===== config.mk =====
export PLATFORM = ihp-sg13g2
export DESIGN_NAME = lock_session_ctrl
export DESIGN_NICKNAME = d
export VERILOG_FILES = /design/src/rtl/lock_session_ctrl.sv
export SDC_FILE = /design/constraint.sdc
export NUM_CORES = 1
export LEC_CHECK = 0
export BUFFER_PORTS_ARGS = -buffer_cell sg13g2_buf_4
export CAP_MARGIN = 10
export CORE_MARGIN = 20
export CORE_UTILIZATION = 45
export DETAILED_ROUTE_END_ITERATION = 12
export GPL_TIMING_DRIVEN = 0
export PLACE_DENSITY = 0.72
export SKIP_LAST_GASP = 1
export SLEW_MARGIN = 10
export SYNTH_ARGS = -nofsm -noshare
export SYNTH_HDL_FRONTEND = slang
export SYNTH_SLANG_ARGS = --single-unit

===== constraint.sdc =====
create_clock -name clk -period 1.45 [get_ports clk]
set_clock_uncertainty 0.15 [all_clocks]
set_input_delay 0.145 -clock clk [delete_from_list [all_inputs] [get_ports clk]]
set_output_delay 0.145 -clock clk [all_outputs]
set_load 0.01 [all_outputs]

===== src/rtl/lock_session_ctrl.sv =====
// lock_session_ctrl: session front-end for the 5-9-0-0-6-0 combination-lock core.
// Optional feature: define ADMIN_OVERRIDE_EN to add the admin_clear input.
//
//   state   | meaning
//   --------+------------------------------------------------------------
//   IDLE    | no session open, waiting for the first digit
//   ENTRY   | digits being forwarded, inactivity timer running
//   SHOW    | result latched and displayed, hold timer running
//   LOCKOUT | too many consecutive fails, keys refused until timer expires

module lock_session_ctrl #(
    parameter int HOLD_CYCLES    = 8,
    parameter int TIMEOUT_CYCLES = 32,
    parameter int MAX_FAILS      = 3,
    parameter int LOCKOUT_BASE   = 16,
    parameter int CNT_W          = 8
) (
    input  logic       clk,
    input  logic       reset,
    input  logic       key_valid,
    input  logic [3:0] key_in,
    input  logic       res_valid,
    input  logic [1:0] res_code,
`ifdef ADMIN_OVERRIDE_EN
    input  logic       admin_clear,
`endif
    output logic       lock_insere,
    output logic [3:0] lock_entrada,
    output logic       lock_reset,
    output logic       unlocked,
    output logic       locked_out,
    output logic [1:0] fail_count,
    output logic       timeout_pulse,
    output logic       key_drop
);

    typedef enum logic [1:0] {
        IDLE    = 2'd0,
        ENTRY   = 2'd1,
        SHOW    = 2'd2,
        LOCKOUT = 2'd3
    } state_t;

    localparam logic [1:0]       CODE_NONE = 2'd0;
    localparam logic [1:0]       CODE_S    = 2'd1;
    localparam logic [1:0]       CODE_P    = 2'd2;
    localparam logic [CNT_W-1:0] ONE       = CNT_W'(1);

    state_t           state, state_d;
    logic [CNT_W-1:0] timer, timer_d;
    logic [1:0]       code, code_d;
    logic [1:0]       fail_q, fail_d;
    logic [1:0]       level, level_d;
    logic             insere_q, insere_d;
    logic [3:0]       entrada_q, entrada_d;
    logic             lreset_q, lreset_d;
    logic             timeout_q, timeout_d;
    logic             drop_q, drop_d;
    logic             admin_req;
    logic             fail_limit;
    logic             timer_last;

`ifdef ADMIN_OVERRIDE_EN
    assign admin_req = admin_clear;
`else
    assign admin_req = 1'b0;
`endif

    assign fail_limit = ({30'd0, fail_q} >= 32'(MAX_FAILS));
    // Terminal count: the cycle that would bring the timer to zero is the exit cycle.
    assign timer_last = (timer <= ONE);

    always_ff @(posedge clk) begin
        if (reset) begin
            state     <= IDLE;
            timer     <= '0;
            code      <= '0;
            fail_q    <= '0;
            level     <= '0;
            insere_q  <= 1'b0;
            entrada_q <= '0;
            lreset_q  <= 1'b1;
            timeout_q <= 1'b0;
            drop_q    <= 1'b0;
        end else begin
            state     <= state_d;
            timer     <= timer_d;
            code      <= code_d;
            fail_q    <= fail_d;
            level     <= level_d;
            insere_q  <= insere_d;
            entrada_q <= entrada_d;
            lreset_q  <= lreset_d;
            timeout_q <= timeout_d;
            drop_q    <= drop_d;
        end
    end

    always_comb begin
        state_d   = state;
        timer_d   = timer;
        code_d    = code;
        fail_d    = fail_q;
        level_d   = level;
        insere_d  = 1'b0;
        entrada_d = entrada_q;
        lreset_d  = 1'b0;
        timeout_d = 1'b0;
        drop_d    = 1'b0;

        case (state)
            IDLE: begin
                if (key_valid) begin
                    insere_d  = 1'b1;
                    entrada_d = key_in;
                    timer_d   = CNT_W'(TIMEOUT_CYCLES);
                    state_d   = ENTRY;
                end
            end
            ENTRY: begin
                // A result takes priority over a digit arriving in the same cycle.
                if (res_valid && (res_code != CODE_NONE)) begin
                    code_d  = res_code;
                    timer_d = CNT_W'(HOLD_CYCLES);
                    state_d = SHOW;
                    drop_d  = key_valid;
                    if (res_code == CODE_S) begin
                        fail_d  = 2'd0;
                        level_d = 2'd0;
                    end else if (res_code == CODE_P) begin
                        fail_d = 2'd0;
                    end else if (fail_q != 2'd3) begin
                        fail_d = fail_q + 2'd1;
                    end
                end else if (key_valid) begin
                    insere_d  = 1'b1;
                    entrada_d = key_in;
                    timer_d   = CNT_W'(TIMEOUT_CYCLES);
                end else if (timer_last) begin
                    timer_d   = '0;
                    lreset_d  = 1'b1;
                    timeout_d = 1'b1;
                    state_d   = IDLE;
                end else begin
                    timer_d = timer - ONE;
                end
            end
            SHOW: begin
                drop_d = key_valid;
                if (timer_last) begin
                    lreset_d = 1'b1;
                    if (fail_limit) begin
                        timer_d = CNT_W'(LOCKOUT_BASE) << level;
                        state_d = LOCKOUT;
                    end else begin
                        timer_d = '0;
                        state_d = IDLE;
                    end
                end else begin
                    timer_d = timer - ONE;
                end
            end
            LOCKOUT: begin
                drop_d = key_valid;
                if (timer_last) begin
                    timer_d = '0;
                    fail_d  = 2'd0;
                    level_d = (level == 2'd3) ? 2'd3 : level + 2'd1;
                    state_d = IDLE;
                end else begin
                    timer_d = timer - ONE;
                end
            end
            default: state_d = IDLE;
        endcase

        if (admin_req) begin
            fail_d  = 2'd0;
            level_d = 2'd0;
            if (state == LOCKOUT) begin
                timer_d = '0;
                state_d = IDLE;
            end
        end
    end

    assign lock_insere   = insere_q;
    assign lock_entrada  = entrada_q;
    assign lock_reset    = lreset_q;
    assign unlocked      = (state == SHOW) && ((code == CODE_S) || (code == CODE_P));
    assign locked_out    = (state == LOCKOUT);
    assign fail_count    = fail_q;
    assign timeout_pulse = timeout_q;
    assign key_drop      = drop_q;

endmodule

==> results.sh, run 1 <==
export IMPL_path_max_fanout=8
export IMPL_ys_seq_area_frac=0.477
export IMPL_rsz0062_at_grt="yes"
export IMPL_max_freq_ghz=0.709
export IMPL_fin_util=0.648
export IMPL_n_tap_cell=0
export IMPL_avgSynthCellArea_sq_um=15.5
export IMPL_die_y_um=114
export IMPL_swShare=0.205
export IMPL_status="finished, final reports clean"
export IMPL_drive_gt1_frac=0.184
export IMPL_drc=0
export IMPL_final_max_slew_violation_count=0
export IMPL_seq_power_share=0.635
export IMPL_final_min_clock_period_ns=1.41
export IMPL_post_dp_hpwl_um=3710
export IMPL_critPathKind="flop to flop"
export IMPL_drt_iter0_markers=74
export IMPL_ioPinCount=22
export IMPL_end_kind="flop"
export IMPL_via_per_inst=5.85
export IMPL_cellLeakagePower_nw=129
export IMPL_grtUsageTotal=0.0531
export IMPL_syn_inst=159
export IMPL_drt_total_wl_um=4850
export IMPL_placement_rows=18
export IMPL_maxCapViolCount=0
export IMPL_n_fill_cell=257
export IMPL_setup_viol=0
export IMPL_clkSinkCount=24
export IMPL_wire_per_inst_um=21.3
export IMPL_area_growth_pct=31.3
export IMPL_p_sw_mw=0.311
export IMPL_max_slew_margin=0.841
export IMPL_fp_dieW_um=114
export IMPL_port_buffers=21
export IMPL_netlist_area_sq_um=2470
export IMPL_cts_tree="done"
export IMPL_grt_overflow=0
export IMPL_grt_pass1_wl_um=7700
export IMPL_numCtsBuffers=5
export IMPL_grt_max_degree=9
export IMPL_cp_slowest_cell="dfrbpq_1"
export IMPL_final_antenna_net_count=0
export IMPL_via_count=1334
export IMPL_clk_pin_slew_worst_paths_ns=0.05
export IMPL_gp_congestion=0.485
export IMPL_cts_buffer_depth=2
export IMPL_dieArea_sq_um=13000
export IMPL_first_global_vias=1307
export IMPL_antenna_found_initial=0
export IMPL_powerDensity_nw_per_um2=470
export IMPL_core_sq_um=5000
export IMPL_start_util=0.493
export IMPL_clk_insertion_delay_late_ns=0.19
export IMPL_cp_cell_sequence="buf_8 > buf_1 > nor2b_1 > a21oi_1 > nor2_1 > o21ai_1 > o21ai_1"
export IMPL_placed_cell_area_sq_um=2990
export IMPL_fin_nets=240
export IMPL_start_kind="flop"
export IMPL_p_clk_frac=0.172
export IMPL_arrival_ns=1.32
export IMPL_ys_ff_latch=24
export IMPL_fin_area_sq_um=3240
export IMPL_synthDistinctLibCells=31
export IMPL_antenna_cells=0
export IMPL_hp_class="input port to flop"
export IMPL_finalHoldViolations=0
export IMPL_cp_required_ns=1.36
export IMPL_cpMostUsedCell="o21ai_1"
export IMPL_combPwrFrac=0.192
export IMPL_firstDrtPassIters=4
export IMPL_fin_crit_sh=0.973
export IMPL_synth_warnings=1
export IMPL_slowest_delay_ns=0.21
export IMPL_htreeDepth=2
export IMPL_drv_fanout=0
export IMPL_cts_root_buffer_cell="buf_4"
export IMPL_worstMarginPinSlew_ns=0.399
export IMPL_ir_drop_v=0.00321
export IMPL_p_int_mw=1.21
cell type report:
type / instances / area [sq um] / area share
multi-input cells: 120 / 1180 / 0.364
plain buffers: 6 / 85.3 / 0.0263
clock buffers: 5 / 72.6 / 0.0224
repair buffers: 41 / 508 / 0.157
flip-flops and latches: 24 / 1180 / 0.363
inverters: 8 / 45.4 / 0.0140
tie cells: 24 / 174 / 0.0538
metal layers:
metal | wire length, um | vias up | global-route usage | share of wire
Metal3 | 2050 | 36 | 0.0857 | 0.42
Metal1 | - | 689 | - | -
Metal5 | 11 | - | 0 | 0.0023
Metal2 | 2620 | 607 | 0.132 | 0.54
Metal4 | 168 | 2 | 0 | 0.035
per-stage QoR:
stage / TNS [ns] / hold slack [ns] / instances / setup WS, ns / total power [mW]
6_report: 0 / 0.0756 / 228 / 0.0389 / 1.52
5_1_grt: -0.0697 / 0.0700 / 228 / -0.0481 / 1.59
4_1_cts: 0 / 0.0553 / 221 / 0.00916 / 1.52
3_5_place_dp: 0 / 0.138 / 210 / 0.0388 / 1.24
3_3_place_gp: 0 / 0.130 / 203 / 0.200 / 1.23
2_1_floorplan: 0 / 0.101 / 182 / 0.311 / 1.16
critical path: cells and delay by family, from the launching register on:
kind,cells,cell delay [ns]
simple gates,2,0.26
flops,1,0.21
buf+inv,2,0.24
compound gates,3,0.43
cell families after synthesis:
family / after synthesis / synth area share
AO/OA/AOI/OAI: 39 / 0.155
XOR/XNOR: 4 / 0.0235
buffers and inverters: 14 / 0.0522
flip-flops: 24 / 0.477
other: 1 / 0.00294
AND/OR/NAND/NOR: 77 / 0.289
worst paths after layout:
| path | startpoint | depth (start not counted) | end | slack [ns] |
|---|---|---|---|---|
| min reg2reg | timer[4]$_SDFFE_PP0P_ | 2 | timer[4]$_SDFFE_PP0P_ | 0.15 |
| max reg2reg | state[0]$_SDFFE_PP0P_ | 7 | timer[6]$_SDFFE_PP0P_ | 0.04 |
| max | state[0]$_SDFFE_PP0P_ | 7 | timer[6]$_SDFFE_PP0P_ | 0.04 |
| min | reset | 3 | state[0]$_SDFFE_PP0P_ | 0.08 |
power by group through the flow:
stage,logic [mW],registers [mW],clock network [mW]
after floorplan,0.181,0.975,0
after detailed placement,0.263,0.977,0
final,0.293,0.966,0.262
after global placement,0.251,0.975,0
after global routing,0.320,0.968,0.302
after CTS,0.274,0.965,0.276
sequential cells by signal (all words and copies together) (netlist names):
| name | flops |
|---|---|
| code | 2 |
| lock_entrada | 4 |
| timer | 8 |
| level | 2 |
| state | 2 |
| lock_insere | 1 |
| lock_reset | 1 |
| timeout_pulse | 1 |
| key_drop | 1 |
| fail_count | 2 |
cell usage after synthesis:
| library cell | n | area, sq um |
|---|---|---|
| and2_1 | 3 | 27.2 |
| nand4_1 | 1 | 10.9 |
| nand2_1 | 16 | 116 |
| or4_1 | 1 | 14.5 |
| nor2_2 | 1 | 10.9 |
| nor2b_1 | 6 | 54.4 |
| buf_8 | 2 | 47.2 |
| buf_1 | 2 | 14.5 |
| nand3b_1 | 1 | 12.7 |
| tiehi | 1 | 7.26 |
| nand3_1 | 3 | 27.2 |
| or3_1 | 1 | 12.7 |
| inv_1 | 8 | 43.5 |
| o21ai_1 | 10 | 90.7 |
| nand2b_1 | 13 | 118 |
| xor2_1 | 1 | 14.5 |
| a221oi_1 | 3 | 43.5 |
| a21o_1 | 1 | 12.7 |
| or2_1 | 1 | 9.07 |
| a22oi_1 | 5 | 54.2 |
| dfrbpq_1 | 24 | 1180 |
| buf_4 | 1 | 14.5 |
| xnor2_1 | 3 | 43.5 |
| buf_2 | 1 | 9.07 |
| nor3_1 | 8 | 72.6 |
| nor2b_2 | 1 | 12.7 |
| nor4_2 | 2 | 43.5 |
| nor4_1 | 4 | 43.5 |
| a21oi_1 | 20 | 181 |
| nor2_1 | 13 | 94.3 |
| nor3_2 | 2 | 32.7 |
placed cells by master, fill, tap and decap left out, types with 2 or more instances in the layout:
cell           count
a21oi_1           20
a221oi_1           3
a22oi_1            5
and2_1             3
buf_1             14
buf_2              3
buf_4             27
buf_8              2
dfrbpq_1          24
dlygate4sd3_1      6
inv_1              7
nand2_1           16
nand2b_1          12
nand3_1            3
nor2_1            13
nor2b_1            6
nor3_1             7
nor3_2             3
nor4_1             3
nor4_2             3
o21ai_1           10
tiehi             24
xnor2_1            3
timing repair:
action	CTS	global route
endpoints found under the hold margin	6	0
setup buffers	0	7
resized for setup	0	5
hold buffers	6	0
setup endpoints to repair	0	11
No activity file was read; power rests on OpenSTA's default activity.
==> run 2: changes to the inputs <==
==> constraint.sdc (replaced) <==
create_clock -name clk -period 1.45 [get_ports clk]
set_clock_uncertainty 0.15 [all_clocks]
set_input_delay 0.29 -clock clk [delete_from_list [all_inputs] [get_ports clk]]
set_output_delay 0.29 -clock clk [all_outputs]
set_load 0.01 [all_outputs]
==> run 2 against run 1 <==
Compared with the run above:
- clock-buffer cell count unchanged
- via count down 1.3%
- largest cell class is now registers
- total power down 1.1%
- first-iteration DRC count down 4.1%
- global-route usage down 0.081 points
- setup slack better by 0.024 ns
- largest power group unchanged
- sequential power about the same
- worst hold slack better by 0.047 ns
==> results.sh, run 2 (synthesis results as in run 1) <==
export IMPL_clk_insertion_delay_late_ns=0.19
export IMPL_dp_cells=210
export IMPL_p_sw_mw=0.305
export IMPL_arrival_ns=1.28
export IMPL_top_register="timer"
export IMPL_via_count=1316
export IMPL_timing_setup_tns_ns=0
export IMPL_critPathKind="flop to flop"
export IMPL_p_int_mw=1.20
export IMPL_layout_common_cells="buf_4, tiehi, dfrbpq_1"
export IMPL_numCtsBuffers=5
export IMPL_dieArea_sq_um=13000
export IMPL_antenna_found_initial=0
export IMPL_post_dp_hpwl_um=3710
export IMPL_r2r_start="timer[3]$_SDFFE_PP0P_"
export IMPL_via_per_inst=6.01
export IMPL_final_antenna_net_count=0
export IMPL_rr_endpoint="timer[5]$_SDFFE_PP0P_"
export IMPL_hp_class="input port to flop"
export IMPL_antenna_cells=0
export IMPL_swShare=0.203
export IMPL_crit_buf_inv=2
export IMPL_drive_gt1_frac=0.205
export IMPL_core_sq_um=5000
export IMPL_finalHoldViolations=0
export IMPL_end_kind="flop"
export IMPL_placement_rows=18
export IMPL_seq_power_share=0.642
export IMPL_grt_pass1_wl_um=7560
export IMPL_start_util=0.493
export IMPL_gp_congestion=0.485
export IMPL_maxCapViolCount=0
export IMPL_wire_per_inst_um=21.8
export IMPL_fin_nets=231
export IMPL_worstHoldStart="key_in[2]"
export IMPL_final_max_slew_violation_count=0
export IMPL_grt_overflow=0
export IMPL_status="finished, final reports clean"
export IMPL_combPwrFrac=0.184
export IMPL_first_global_vias=1270
export IMPL_fp_dieW_um=114
export IMPL_fin_util=0.624
export IMPL_worstMarginPinSlew_ns=0.335
export IMPL_area_growth_pct=26.5
export IMPL_grtUsageTotal=0.0523
export IMPL_n_tap_cell=0
export IMPL_drc=0
export IMPL_worstRegToRegCells=7
export IMPL_ioPinCount=22
export IMPL_p_clk_frac=0.174
export IMPL_rsz0062_at_grt="yes"
export IMPL_cp_required_ns=1.34
export IMPL_cellLeakagePower_nw=136
export IMPL_largest_register_ffs=8
export IMPL_drv_fanout=0
export IMPL_holdWs_ns=0.123
export IMPL_hold_depth=3
export IMPL_die_y_um=114
export IMPL_path_max_fanout=8
export IMPL_clk_pin_slew_worst_paths_ns=0.04
export IMPL_max_slew_margin=0.866
export IMPL_ir_drop_v=0.0150
export IMPL_start_kind="flop"
export IMPL_worst_hold_path_endpoint="lock_entrada[2]$_SDFFE_PP0P_"
export IMPL_grt_max_degree=9
export IMPL_cp_slowest_cell="dfrbpq_1"
export IMPL_htreeDepth=2
export IMPL_layout_commonest_cell="buf_4"
export IMPL_firstDrtPassIters=4
export IMPL_rrSetupSlack_ns=0.06
export IMPL_postCtsHoldBufs=0
export IMPL_max_freq_ghz=0.721
export IMPL_fin_crit_sh=0.956
export IMPL_port_buffers=21
export IMPL_powerDensity_nw_per_um2=482
export IMPL_cp_cell_sequence="or3_1 > buf_4 > buf_1 > nand2b_1 > a22oi_1 > o21ai_1 > a221oi_1"
export IMPL_cts_root_buffer_cell="buf_4"
export IMPL_cts_tree="done"
export IMPL_critPathTopFamily="compound AO/OA/AOI/OAI gates"
export IMPL_fin_cells=219
export IMPL_drt_iter0_markers=71
export IMPL_p_total_mw=1.50
export IMPL_slowest_delay_ns=0.21
export IMPL_setup_viol=0
export IMPL_cts_buffer_depth=2
export IMPL_final_min_clock_period_ns=1.39
export IMPL_drt_total_wl_um=4770
export IMPL_clkSinkCount=24
[run 2: cell types whose count changed in the layout (fill, tap and decap cells not counted)]
cell,delta
dlygate4sd3_1,-6
buf_1,-5
buf_2,+2
dfrbpq_1,-1
dfrbpq_2,+1
inv_1,-1
inv_2,+1
nor3_1,+1
nor3_2,-1
[run 2: cell type report]
cell class                 count  area, sq um
multi-input combinational    120         1170
tie                           24          174
fill                         258         1880
sequential                    24         1180
timing repair buffer          32          392
buffer                         6         85.3
clock buffer                   5         72.6
inverter                       8         47.2
[run 2: per-stage QoR]
step | instance area, sq um | setup slack, ns
3_3_place_gp | 2940 | 0.0932
4_1_cts | 3070 | 0.000796
5_1_grt | 3120 | -0.0205
3_5_place_dp | 2990 | -0.0612
6_report | 3120 | 0.0632
2_1_floorplan | 2630 | 0.292
[run 2: layer usage]
| metal | part of all wire | vias to the layer above | GRT usage | wire length, um |
|---|---|---|---|---|
| Metal5 | 0 | - | 0 | 0 |
| Metal4 | 0.050 | 0 | 0 | 240 |
| Metal3 | 0.43 | 53 | 0.0826 | 2030 |
| Metal2 | 0.52 | 594 | 0.133 | 2490 |
| Metal1 | - | 669 | - | - |
[run 2: power by group through the flow]
| stage | sequential (mW) | combinational, mW | clock, mW |
|---|---|---|---|
| 2_1_floorplan | 0.975 | 0.181 | 0 |
| 3_3_place_gp | 0.975 | 0.251 | 0 |
| 3_5_place_dp | 0.977 | 0.263 | 0 |
| 4_1_cts | 0.965 | 0.265 | 0.276 |
| 5_1_grt | 0.969 | 0.306 | 0.301 |
| 6_report | 0.967 | 0.277 | 0.261 |
[run 2: worst max-delay path by stage]
stage	from	to	slack (ns)	cells after the start
after CTS	state[0]$_SDFFE_PP0P_	unlocked	0.0008	5
after global routing	timer[3]$_SDFFE_PP0P_	timer[5]$_SDFFE_PP0P_	-0.02	7
final	timer[3]$_SDFFE_PP0P_	timer[5]$_SDFFE_PP0P_	0.06	7
after floorplan	res_code[0]	lock_entrada[0]$_SDFFE_PP0P_	0.29	6
after global placement	res_code[0]	lock_entrada[3]$_SDFFE_PP0P_	0.09	7
after detailed placement	res_code[0]	lock_entrada[1]$_SDFFE_PP0P_	-0.06	9
[run 2: repair_timing]
| action | in CTS | in global routing |
|---|---|---|
| pin swaps | 0 | 3 |
| hold endpoints to repair | 0 | 0 |
| cloned | 0 | 0 |
| setup buffers | 1 | 3 |
| endpoints found under the setup margin | 2 | 10 |
| resized for setup | 2 | 6 |
[run 2: worst register-to-register path, delay by kind of cell, from the launching register on]
family | cells | stage delay (ns)
DFF | 1 | 0.21
AOI/OAI and AO/OA | 3 | 0.35
buffers and inverters | 2 | 0.22
and+or+nand+nor | 2 | 0.31
==> run 3: changes to the inputs <==
Settings changed: BUFFER_PORTS_ARGS -buffer_cell sg13g2_buf_4 to -buffer_cell sg13g2_buf_2, CORE_MARGIN 20 to 18.
==> run 3 against run 2 <==
Compared with the run above:
- sequential power hardly changed
- clock-buffer cell count unchanged
- sequential share of layout area increased by 1.1 points
- fmax decreased by 1.4%
- non-clock buffer count is 2 higher
- via count is 2.1% lower
- register-to-register slack hardly changed
- largest power group unchanged
- total power up 0.16%
- final area fell by 3.0%
- global-route usage increased by 0.52 points
==> results.sh, run 3 (synthesis results as in run 1) <==
export IMPL_largest_register_ffs=8
export IMPL_cts_root_buffer_cell="buf_4"
export IMPL_grtUsageTotal=0.0574
export IMPL_max_slew_margin=0.867
export IMPL_final_antenna_net_count=0
export IMPL_max_freq_ghz=0.711
export IMPL_cellLeakagePower_nw=150
export IMPL_setup_viol=0
export IMPL_slowest_delay_ns=0.21
export IMPL_fp_dieW_um=110
export IMPL_placed_cell_area_sq_um=2870
export IMPL_cp_cell_sequence="buf_8 > buf_1 > inv_1 > nor2_1 > buf_2"
export IMPL_area_growth_pct=22.7
export IMPL_drt_total_wl_um=4780
export IMPL_wire_per_inst_um=21.6
export IMPL_grt_overflow=0
export IMPL_antenna_found_initial=0
export IMPL_cp_required_ns=1.01
export IMPL_start_kind="flop"
export IMPL_final_min_clock_period_ns=1.41
export IMPL_layout_common_cells="buf_2, dfrbpq_1, tiehi"
export IMPL_fin_crit_sh=0.970
export IMPL_dieArea_sq_um=12100
export IMPL_fin_nets=233
export IMPL_end_kind="output port"
export IMPL_placement_rows=19
export IMPL_worstMarginPinSlew_ns=0.335
export IMPL_finalHoldViolations=0
export IMPL_maxCapViolCount=0
export IMPL_cp_startpoint="state[0]$_SDFFE_PP0P_"
export IMPL_rrSetupSlack_ns=0.07
export IMPL_numCtsBuffers=5
export IMPL_drc=0
export IMPL_postCtsHoldBufs=0
export IMPL_ir_drop_v=0.00460
export IMPL_first_global_vias=1233
export IMPL_cp_slowest_cell="dfrbpq_1"
export IMPL_rsz0062_at_grt="yes"
export IMPL_final_max_slew_violation_count=0
export IMPL_grt_max_degree=9
export IMPL_ioPinCount=22
export IMPL_arrival_ns=0.97
export IMPL_top_register="timer"
export IMPL_die_y_um=110
export IMPL_clkSinkCount=24
export IMPL_worstHoldStart="key_in[1]"
export IMPL_powerDensity_nw_per_um2=498
export IMPL_status="finished, final reports clean"
export IMPL_n_fill_cell=304
export IMPL_gp_congestion=0.468
export IMPL_cts_tree="done"
export IMPL_clk_pin_slew_worst_paths_ns=0.05
export IMPL_hp_class="input port to flop"
export IMPL_dp_cells=210
export IMPL_firstDrtPassIters=4
export IMPL_fin_util=0.573
export IMPL_n_tap_cell=0
export IMPL_via_per_inst=5.83
export IMPL_fin_area_sq_um=3020
export IMPL_cts_buffer_depth=2
export IMPL_timing_setup_tns_ns=0
export IMPL_drt_iter0_markers=154
export IMPL_start_util=0.467
export IMPL_port_buffers=21
export IMPL_post_dp_hpwl_um=3730
export IMPL_layout_commonest_cell="buf_2"
export IMPL_grt_pass1_wl_um=7650
export IMPL_htreeDepth=2
export IMPL_clk_insertion_delay_late_ns=0.19
export IMPL_core_sq_um=5270
export IMPL_via_count=1288
export IMPL_drive_gt1_frac=0.199
export IMPL_path_max_fanout=8
export IMPL_critPathKind="flop to output port"
export IMPL_drv_fanout=0
export IMPL_r2r_start="state[0]$_SDFFE_PP0P_"
export IMPL_antenna_cells=0
export IMPL_fin_cells=221
## run 3: report_power, final
part	internal, mW	switching (mW)
registers	0.944	0.0214
clock network	0.127	0.140
logic	0.120	0.154
## run 3: metal layers
layer | GRT usage | vias to the layer above | wire [um]
Metal1 | - | 669 | -
Metal2 | 0.160 | 583 | 2670
Metal3 | 0.0802 | 36 | 1890
Metal4 | 0 | 0 | 215
Metal5 | 0 | - | 0
## run 3: worst max-delay path, delay by kind of cell (launching register included)
kind          cells  cell delay (ns)
simple gates      1             0.08
buf+inv           4             0.49
flops             1             0.21
## run 3: final timing paths
| check | endpoint | depth (start not counted) |
|---|---|---|
| worst min-delay path | lock_entrada[1]$_SDFFE_PP0P_ | 3 |
| worst max register to register | timer[2]$_SDFFE_PP0P_ | 8 |
| worst min register to register | timer[4]$_SDFFE_PP0P_ | 2 |
| worst max-delay path | locked_out | 5 |
## run 3: metrics by stage
stage,worst slack (ns),hold slack (ns),power [mW]
floorplan,0.292,0.115,1.16
global placement,0.0907,0.133,1.21
detailed placement,-0.0599,0.130,1.23
CTS,0.00360,0.119,1.50
global route,-0.0340,0.127,1.57
finish,0.0431,0.125,1.51
## run 3: timing repair
action,CTS,global route
setup endpoints to repair,2,14
cloned,0,0
setup buffers,0,6
gates resized for setup,1,7
pin swaps,1,2
## run 3: final cells by class
| class | instances | area, sq um | share of cell area |
|---|---|---|---|
| multi-input combinational | 120 | 1180 | 0.391 |
| tie | 24 | 174 | 0.0576 |
| timing repair buffer | 34 | 290 | 0.0960 |
| sequential | 24 | 1180 | 0.389 |
| inverter | 8 | 45.4 | 0.0150 |
| clock buffer | 5 | 72.6 | 0.0240 |
| buffer | 6 | 85.3 | 0.0282 |
